## config.mk

```make
export PLATFORM = asap7
export DESIGN_NAME = issue_queue
export DESIGN_NICKNAME = d
export VERILOG_FILES = /design/src/rtl/issue_queue.sv
export SDC_FILE = /design/constraint.sdc
export NUM_CORES = 2
export LEC_CHECK = 0
export ABC_CLOCK_PERIOD_IN_PS = 665
export BUFFER_PORTS_ARGS = -buffer_cell BUFx2_ASAP7_75t_R
export CORE_MARGIN = 1
export CORE_UTILIZATION = 35
export CORNER = BC
export DETAILED_ROUTE_END_ITERATION = 8
export PLACE_DENSITY = 0.52
export RECOVER_POWER = 25
export REMOVE_ABC_BUFFERS = 1
export SYNTH_ARGS = -nofsm -noshare
export SYNTH_HDL_FRONTEND = slang
export SYNTH_SLANG_ARGS = --single-unit
```

## constraint.sdc

```tcl
# times in ps, capacitances in fF
create_clock -name clk -period 665 [get_ports clk]
set_input_delay 99.75 -clock clk [delete_from_list [all_inputs] [get_ports clk]]
set_output_delay 99.75 -clock clk [all_outputs]
set_load 1 [all_outputs]
```

## src/rtl/issue_queue.sv

```systemverilog
`default_nettype none
// ============================================================================
//  Module      : issue_queue
//  Description : Collapsing reservation-station queue. Holds instructions
//                waiting on operands, snoops the writeback bus for missing
//                values and dispatches the oldest fully-ready entry through
//                a registered output stage.
//  Revision    : 1.0 - initial release
// ============================================================================
module issue_queue #(
    parameter int DATA      = 32,
    parameter int ROB_DEPTH = 16,
    parameter int IQ_DEPTH  = 4,
    parameter int OP        = 32,
    parameter int ROB       = $clog2(ROB_DEPTH)
) (
    input  logic            clk,
    input  logic            reset_,
    input  logic            flush_,
    input  logic            in_e_,
    input  logic [OP-1:0]   in_op,
    input  logic [ROB-1:0]  in_rob_id,
    input  logic [DATA-1:0] data1,
    input  logic            data1_e_,
    input  logic [DATA-1:0] data2,
    input  logic            data2_e_,
    output logic            iq_busy,
    input  logic            wb_e_,
    input  logic [ROB-1:0]  wb_rob_id,
    input  logic [DATA-1:0] wb_data,
    input  logic            exe_busy,
    output logic            exe_e_,
    output logic [OP-1:0]   exe_op,
    output logic [ROB-1:0]  exe_rob_id,
    output logic [DATA-1:0] exe_data1,
    output logic [DATA-1:0] exe_data2
);

    localparam int c_idx_w = $clog2(IQ_DEPTH);
    localparam int c_cnt_w = c_idx_w + 1;

    // Queue storage; slot 0 is always the oldest entry, valid slots are contiguous
    logic              r_valid [IQ_DEPTH];
    logic [OP-1:0]     r_op    [IQ_DEPTH];
    logic [ROB-1:0]    r_rob   [IQ_DEPTH];
    logic [DATA-1:0]   r_v1    [IQ_DEPTH];
    logic              r_rdy1  [IQ_DEPTH];
    logic [DATA-1:0]   r_v2    [IQ_DEPTH];
    logic              r_rdy2  [IQ_DEPTH];
    logic [c_cnt_w-1:0] r_count;

    // Registered dispatch stage
    logic              r_exe_e_;
    logic [OP-1:0]     r_exe_op;
    logic [ROB-1:0]    r_exe_rob;
    logic [DATA-1:0]   r_exe_d1;
    logic [DATA-1:0]   r_exe_d2;

    // Next-state view of every slot after shift, wakeup and allocation
    logic              w_nxt_valid [IQ_DEPTH];
    logic [OP-1:0]     w_nxt_op    [IQ_DEPTH];
    logic [ROB-1:0]    w_nxt_rob   [IQ_DEPTH];
    logic [DATA-1:0]   w_nxt_v1    [IQ_DEPTH];
    logic              w_nxt_rdy1  [IQ_DEPTH];
    logic [DATA-1:0]   w_nxt_v2    [IQ_DEPTH];
    logic              w_nxt_rdy2  [IQ_DEPTH];

    logic               w_sel_found;
    logic [c_idx_w-1:0] w_sel_idx;
    logic               w_dispatch;
    logic               w_alloc;
    logic               w_wb;
    logic [c_cnt_w-1:0] w_alloc_slot;
    logic [DATA-1:0]    w_new_v1;
    logic               w_new_rdy1;
    logic [DATA-1:0]    w_new_v2;
    logic               w_new_rdy2;

    assign iq_busy    = (r_count == c_cnt_w'(IQ_DEPTH));
    assign w_wb       = ~wb_e_;
    // Flush wins over everything else that cycle, so gate issue and dispatch with it
    assign w_alloc    = ~in_e_ & ~iq_busy & flush_;
    assign w_dispatch = w_sel_found & (r_exe_e_ | ~exe_busy) & flush_;
    // A same-cycle removal shifts the tail down one, so the new entry lands one lower
    assign w_alloc_slot = r_count - c_cnt_w'(w_dispatch);

    assign exe_e_     = r_exe_e_;
    assign exe_op     = r_exe_op;
    assign exe_rob_id = r_exe_rob;
    assign exe_data1  = r_exe_d1;
    assign exe_data2  = r_exe_d2;

    // Pick the lowest-index entry with both operands ready (scan high to low so low wins)
    always_comb begin
        w_sel_found = 1'b0;
        w_sel_idx   = '0;
        for (int i = IQ_DEPTH - 1; i >= 0; i--) begin
            if (r_valid[i] && r_rdy1[i] && r_rdy2[i]) begin
                w_sel_found = 1'b1;
                w_sel_idx   = c_idx_w'(i);
            end
        end
    end

    // Incoming operands also snoop the writeback bus on the cycle they are allocated
    always_comb begin
        w_new_v1   = data1;
        w_new_rdy1 = ~data1_e_;
        w_new_v2   = data2;
        w_new_rdy2 = ~data2_e_;
        if (w_wb && data1_e_ && (data1[ROB-1:0] == wb_rob_id)) begin
            w_new_v1   = wb_data;
            w_new_rdy1 = 1'b1;
        end
        if (w_wb && data2_e_ && (data2[ROB-1:0] == wb_rob_id)) begin
            w_new_v2   = wb_data;
            w_new_rdy2 = 1'b1;
        end
    end

    // Per-slot next state: collapse over the dispatched slot, apply wakeup, then allocate
    always_comb begin
        for (int i = 0; i < IQ_DEPTH; i++) begin
            if (w_dispatch && (w_sel_idx <= c_idx_w'(i))) begin
                // The top slot has nothing above it to shift in, so it empties
                w_nxt_valid[i] = (i != IQ_DEPTH - 1) && r_valid[(i + 1) % IQ_DEPTH];
                w_nxt_op[i]    = r_op  [(i + 1) % IQ_DEPTH];
                w_nxt_rob[i]   = r_rob [(i + 1) % IQ_DEPTH];
                w_nxt_v1[i]    = r_v1  [(i + 1) % IQ_DEPTH];
                w_nxt_rdy1[i]  = r_rdy1[(i + 1) % IQ_DEPTH];
                w_nxt_v2[i]    = r_v2  [(i + 1) % IQ_DEPTH];
                w_nxt_rdy2[i]  = r_rdy2[(i + 1) % IQ_DEPTH];
            end else begin
                w_nxt_valid[i] = r_valid[i];
                w_nxt_op[i]    = r_op[i];
                w_nxt_rob[i]   = r_rob[i];
                w_nxt_v1[i]    = r_v1[i];
                w_nxt_rdy1[i]  = r_rdy1[i];
                w_nxt_v2[i]    = r_v2[i];
                w_nxt_rdy2[i]  = r_rdy2[i];
            end

            // Only a waiting operand compares its tag; ready values are never overwritten
            if (w_wb && w_nxt_valid[i] && !w_nxt_rdy1[i] &&
                (w_nxt_v1[i][ROB-1:0] == wb_rob_id)) begin
                w_nxt_v1[i]   = wb_data;
                w_nxt_rdy1[i] = 1'b1;
            end
            if (w_wb && w_nxt_valid[i] && !w_nxt_rdy2[i] &&
                (w_nxt_v2[i][ROB-1:0] == wb_rob_id)) begin
                w_nxt_v2[i]   = wb_data;
                w_nxt_rdy2[i] = 1'b1;
            end

            if (w_alloc && (w_alloc_slot == c_cnt_w'(i))) begin
                w_nxt_valid[i] = 1'b1;
                w_nxt_op[i]    = in_op;
                w_nxt_rob[i]   = in_rob_id;
                w_nxt_v1[i]    = w_new_v1;
                w_nxt_rdy1[i]  = w_new_rdy1;
                w_nxt_v2[i]    = w_new_v2;
                w_nxt_rdy2[i]  = w_new_rdy2;
            end
        end
    end

    // Queue storage and occupancy count
    always_ff @(posedge clk or negedge reset_) begin
        if (!reset_) begin
            r_count <= '0;
            for (int i = 0; i < IQ_DEPTH; i++) begin
                r_valid[i] <= 1'b0;
                r_op[i]    <= '0;
                r_rob[i]   <= '0;
                r_v1[i]    <= '0;
                r_rdy1[i]  <= 1'b0;
                r_v2[i]    <= '0;
                r_rdy2[i]  <= 1'b0;
            end
        end else if (!flush_) begin
            r_count <= '0;
            for (int i = 0; i < IQ_DEPTH; i++) begin
                r_valid[i] <= 1'b0;
            end
        end else begin
            r_count <= r_count + c_cnt_w'(w_alloc) - c_cnt_w'(w_dispatch);
            for (int i = 0; i < IQ_DEPTH; i++) begin
                r_valid[i] <= w_nxt_valid[i];
                r_op[i]    <= w_nxt_op[i];
                r_rob[i]   <= w_nxt_rob[i];
                r_v1[i]    <= w_nxt_v1[i];
                r_rdy1[i]  <= w_nxt_rdy1[i];
                r_v2[i]    <= w_nxt_v2[i];
                r_rdy2[i]  <= w_nxt_rdy2[i];
            end
        end
    end

    // Output stage: load on dispatch, drain when the consumer is free, hold while it stalls
    always_ff @(posedge clk or negedge reset_) begin
        if (!reset_) begin
            r_exe_e_  <= 1'b1;
            r_exe_op  <= '0;
            r_exe_rob <= '0;
            r_exe_d1  <= '0;
            r_exe_d2  <= '0;
        end else if (!flush_) begin
            r_exe_e_  <= 1'b1;
        end else if (w_dispatch) begin
            r_exe_e_  <= 1'b0;
            r_exe_op  <= r_op[w_sel_idx];
            r_exe_rob <= r_rob[w_sel_idx];
            r_exe_d1  <= r_v1[w_sel_idx];
            r_exe_d2  <= r_v2[w_sel_idx];
        end else if (!exe_busy) begin
            r_exe_e_  <= 1'b1;
        end
    end

endmodule
`default_nettype wire
```

# Yosys cells after proc, flatten, opt, wreduce, memory -nomap -nowiden
# Index checks and enable logic that the tools add are counted.
[totals] word_cells=250 register_bits=516 input_bits=144 output_inout_bits=102
[classes] reduce_logical=73 n_mux=101 add_sub_neg=3 bitwise_logic=12 n_lt_le_gt_ge=4 n_eq_ne=15
[ops] op="32-bit 2-to-1 mux" count=40
[ops] op="32-bit binary-select mux with 2-bit select" count=3
[ops] op="4-bit 2-to-1 mux" count=11
[ops] op="1-bit 2-to-1 mux" count=41
[ops] op="4-bit equality test" count=10
[ops] op="1-bit logical AND" count=39
[ops] op="2-bit AND reduction" count=13
[ops] op="3-bit nonzero test" count=8
[ops] op="4-bit binary-select mux with 2-bit select" count=1
[ops] op="1-bit zero test" count=8
[ops] op="2-bit 2-to-1 mux" count=4
[ops] op="2-bit nonzero test" count=4
[ops] op="3-bit by 2-bit equality test with 1-bit output, second input constant" count=2
[ops] op="1-bit NOT" count=6
[ops] op="3-bit by 1-bit subtractor with 3-bit output" count=2
[ops] op="1-bit bitwise AND" count=4
[ops] op="2-bit by 1-bit less-or-equal comparator with 1-bit output, second input constant" count=2
[ops] op="3-bit by 1-bit adder with 3-bit output" count=1
[ops] op="3-bit by 1-bit equality test with 1-bit output, second input constant" count=1
[ops] op="3-bit equality test, second input constant" count=1
[ops] op="3-bit >= comparator, second input constant" count=1
[ops] op="3-bit zero test" count=1
[ops] op="3-bit 2-to-1 mux" count=1
[ops] op="3-bit by 2-bit inequality test with 1-bit output, second input constant" count=1
[ops] op="3 further kinds" count=3

# Depth between registers and ports, before layout
[logic_depth] depth_word=15 ltp_mapped=14 ltp_nobuf=9

# Worst setup path before layout
# OpenSTA, ideal clock, no wires.
[synth_path] kind="input -> register" start="input flush_" end="register r_count[2]" slack_ps=287.1 t_arrival_ps=363.3 n_path_buf=5 cell_stages=13 t_required_ps=650.3 cell_sequence="INVx1 > BUFx2 > AO221x1 > BUFx3 > BUFx2 > BUFx2 > BUFx2 > AND2x2 > OAI21x1 > FAx1 > XNOR2x2 > XNOR2x2 > AND2x2"
[synth_between] elab_chain_len=4 elab_cells_between_ends=5 classes_between="2 x add/sub; 1 x mux; 2 x bitwise"
[synth_rtl] item="start, declared" line="19" rtl="input logic flush_,"
[synth_rtl] item="1-bit bitwise AND" line="82" rtl="assign w_alloc = ~in_e_ & ~iq_busy & flush_;"
[synth_rtl] item="3-bit by 1-bit adder with 3-bit output" line="186" rtl="r_count <= r_count + c_cnt_w'(w_alloc) - c_cnt_w'(w_dispatch);"
[synth_rtl] item="3-bit by 1-bit subtractor with 3-bit output" line="186"
[synth_rtl] item="3-bit 2-to-1 mux *" line="180" rtl="end else if (!flush_) begin"
[synth_rtl] item="end signal, assigned" line="186"
[synth_rtl] item="end, declared" line="50" rtl="logic [c_cnt_w-1:0] r_count;"
# Mark *: on every way between the ends. The rest lies on a longest branch, timed or not.
# A chain may end at the register's enable or synchronous reset.

# Worst setup path in the final report
[layout_path] start="register r_rdy2[2] in the netlist's numbering" end="register r_v2[42] in the netlist's numbering"
[layout_between] elab_chain_len=12 elab_cells_between_ends=24 classes_between="1 x add/sub; 1 x order compare; 2 x eq/ne; 9 x mux; 2 x bitwise; 9 x reduce/logical"
[layout_rtl] item="start, declared" line="49" rtl="logic r_rdy2 [IQ_DEPTH];"
[layout_rtl] item="start signal, assigned by index" line="194" rtl="r_rdy2[i] <= w_nxt_rdy2[i];"
[layout_rtl] item="1-bit logical AND *" line="98" rtl="if (r_valid[i] && r_rdy1[i] && r_rdy2[i]) begin"
[layout_rtl] item="parallel branches: the longest is 11 deep, another holds 3-bit by 1-bit subtractor with 3-bit output"
[layout_rtl] item="end signal, assigned by index" line="193" rtl="r_v2[i] <= w_nxt_v2[i];"
[layout_rtl] item="end, declared" line="48" rtl="logic [DATA-1:0] r_v2 [IQ_DEPTH];"
# Every way passes the cells marked *. The select of a mux whose other input is x is not followed.

==> summary.txt <==
Status
  • Outcome: finished with violations
  • Failing checks: max-slew violations

Clock tree
  • Clk root buf: BUFx8
  • Clk slew on worst S/H paths: 15 ps
  • Num Clock Sinks: 516
  • Clock latency on the worst-skew pair: 83 ps
  • Hold buffer count at cts: 0
  • Clock Path Buffers: 3
  • CTS tree: built
  • Post-CTS sizing: 0
  • H-tree depth: 1
  • Setup Buffers After CTS: 0
  • TritonCTS Buffers: 31

Floorplan
  • Ports: 246
  • Die Height: 40.59 um
  • Initial Util: 35.26%
  • Total Die Area: 0.001648 mm2
  • Die Wd: 40.59 um
  • Core Area: 0.001478 mm2
  • Row count: 142

Finish
  • Nets: 4505
  • Ant. Diodes: 0
  • Fin util: 37.91%
  • Fraction of layout instances using a drive strength above 1: 24.92%
  • Synthesis-to-finish area growth: 7.521%

Power and ir drop
  • Pleak: 0.2800 uW
  • Pwr Density: 9057 mW/mm2
  • Maximum VDD drop: 0.004051 V

Place
  • Placement Setup Slack: 146.3 ps
  • IO Port Bufs: 245
  • Hpwl dp: 10.22 mm
  • RePlAce Congestion: 0.5838

Timing
  • Setup TNS: 0 ps
  • Final worst path period share: 78.35%
  • Final Max Tran Viols: 132
  • Final WS setup: 144.0 ps
  • Hold_ws: 33.32 ps
  • RSZ-0062 raised after global routing: no
  • Max_slew headroom: -22.42%
  • Clock skew: 10.07 ps
  • Worst-Margin Slew: 391.8 ps
  • Tmin final: 521.0 ps
  • Max Fclk: 1919 MHz
  • Setup Viol. Count Final: 0
  • Fin. Hold Viols: 0

Routing
  • Routed vias: 43390
  • Routed len/inst: 3.661 um
  • Final wirelength: 17.35 mm
  • Routed Antenna Nets: 0
  • Routed vias/inst: 9.157
  • 1st-iter DRT viols: 1134
  • DRC violations left: 0
  • DRT Pass-1 Iters: 4

Global routing
  • Pin count of the biggest net entering global routing: 93
  • Tot GR Track Use: 12.03%
  • Grt ovf: 0
  • Global-route wire length before repair: 24.27 mm
  • Vias in the first global route: 35640

Yosys
  • Sequential-to-total area share from yosys stat: 37.53%
  • Post-synthesis cell area: 521.3 um2
  • Area share of the largest cell type after synthesis: 37.53%
  • Post-Synthesis Cells: 3917
  • Async S/R FF share, synth: 100.0%
  • Most frequent cell after synthesis: DFFASRHQNx1
  • Area leader, netlist: DFFASRHQNx1
  • Yosys warns: 1
  • Seq cells post-synth: 516
  • Top cells by area, synth: DFFASRHQNx1 38%, OA211x2 8.0%, NAND2x1 6.3%, BUFx2 5.2%, AOI21x1 4.9%
  • Post-synth cell types: 45
  • Post-Synthesis Mean Instance Area: 0.1331 um2
  • Top FF cell, synth: DFFASRHQNx1
  • Synth cell count leaders: 516 x DFFASRHQNx1, 409 x INVx1, 377 x NAND2x1

Flow run
  • Maxcap violations: 0

Setup path
  • Worst EP required: 727 ps
  • Slowest cell on crit path: NAND2x1
  • Cell breakdown of the critical path: OA33x2 -> AO221x2 -> AOI211x1 -> AND3x2 -> AO21x2 -> NAND2x1 -> AO32x1
  • Critical path class: reg -> reg
  • Top fanout value on the critical path: 30
  • CP arrival: 583 ps
  • Critical Path End Type: flop
  • Max incr delay on CP: 82 ps
  • Critical Path Start Type: flop

Hold path
  • Hold Crit Class: in -> reg
## worst max-delay path: cells and delay by family (launching register included)
kind,cells,cell delay (ps)
AO/OA/AOI/OAI,5,249
flip-flops,1,67
AND/OR/NAND/NOR,2,134
## flip-flops by register name, summed over array words and instances (netlist names)
| register | cells |
|---|---|
| r_rdy2 | 4 |
| r_v2 | 128 |
| r_op | 128 |
| exe_e_ | 1 |
| exe_data2 | 32 |
| exe_op | 32 |
| r_v1 | 128 |
| exe_rob_id | 4 |
| r_valid | 4 |
| r_count | 3 |
| r_rdy1 | 4 |
| exe_data1 | 32 |
| r_rob | 16 |
## where the power goes
part	switching [uW]	internal [uW]	leakage (uW)	total (uW)
Sequential	392	1760	0.0584	2160
Clock	459	509	0.0122	968
Combinational	908	1040	0.209	1950
## stage by stage
step / cells / power (uW) / instance area, um2
2_1_floorplan: 4000 / 3731 / 510.3
3_3_place_gp: 4683 / 4108 / 548.0
4_1_cts: 4738 / 5074 / 560.8
3_5_place_dp: 4683 / 4114 / 548.0
5_1_grt: 4738 / 5233 / 560.5
6_report: 4738 / 5076 / 560.5
## metal layers
metal  vias to the layer above  wire [um]  global-route usage, %
M1                       14390          -                      -
M4                         242       1901                  2.614
M3                        3370       8322                  24.25
M2                       25380       6762                  30.16
M6                           0          0                      0
M7                           -          0                      0
M5                           0        359                  1.613
## area by class of cell
class / count / area [um2]
inverter: 409 / 17.92
clock inverter: 8 / 0.8894
multi-input combinational: 2559 / 274.8
tie: 516 / 22.57
clock buffer: 47 / 11.91
sequential: 516 / 195.6
timing repair buffer: 327 / 26.35
fill: 7453 / 917.8
tap: 356 / 10.38
## cell usage in the layout (no fill, tap or decap), types with 169 or more instances in the layout
master / n
AND3x1: 171
AO21x1: 263
AOI21x1: 219
BUFx2: 256
DFFASRHQNx1: 516
INVx1: 408
NAND2x1: 377
OA211x2: 358
OA21x2: 169
OR3x1: 228
TIEHIx1: 516
## cell families after synthesis
group	share of synthesized area, %
compound gates	34.39
simple gates	17.43
buf+inv	9.865
flops	37.53
xor+xnor	0.7384
fa+ha+maj	0.03916
other cells	0.008391
## path summary, 6_finish.rpt
kind                              endpoint  slack [ps]  depth (start not counted)  startpoint
worst min-delay path              r_op[66]          33                          2    in_op[2]
worst max register to register    r_v2[42]         144                          7   r_rdy2[2]
min in group asynchronous       exe_op[31]          42                          1      reset_
worst min register to register   r_v1[105]          39                          1   r_v1[105]
max in group asynchronous        r_v1[114]         404                          3      reset_
worst max-delay path              r_v2[42]         144                          7   r_rdy2[2]
Power figures use the tool's default switching activity.
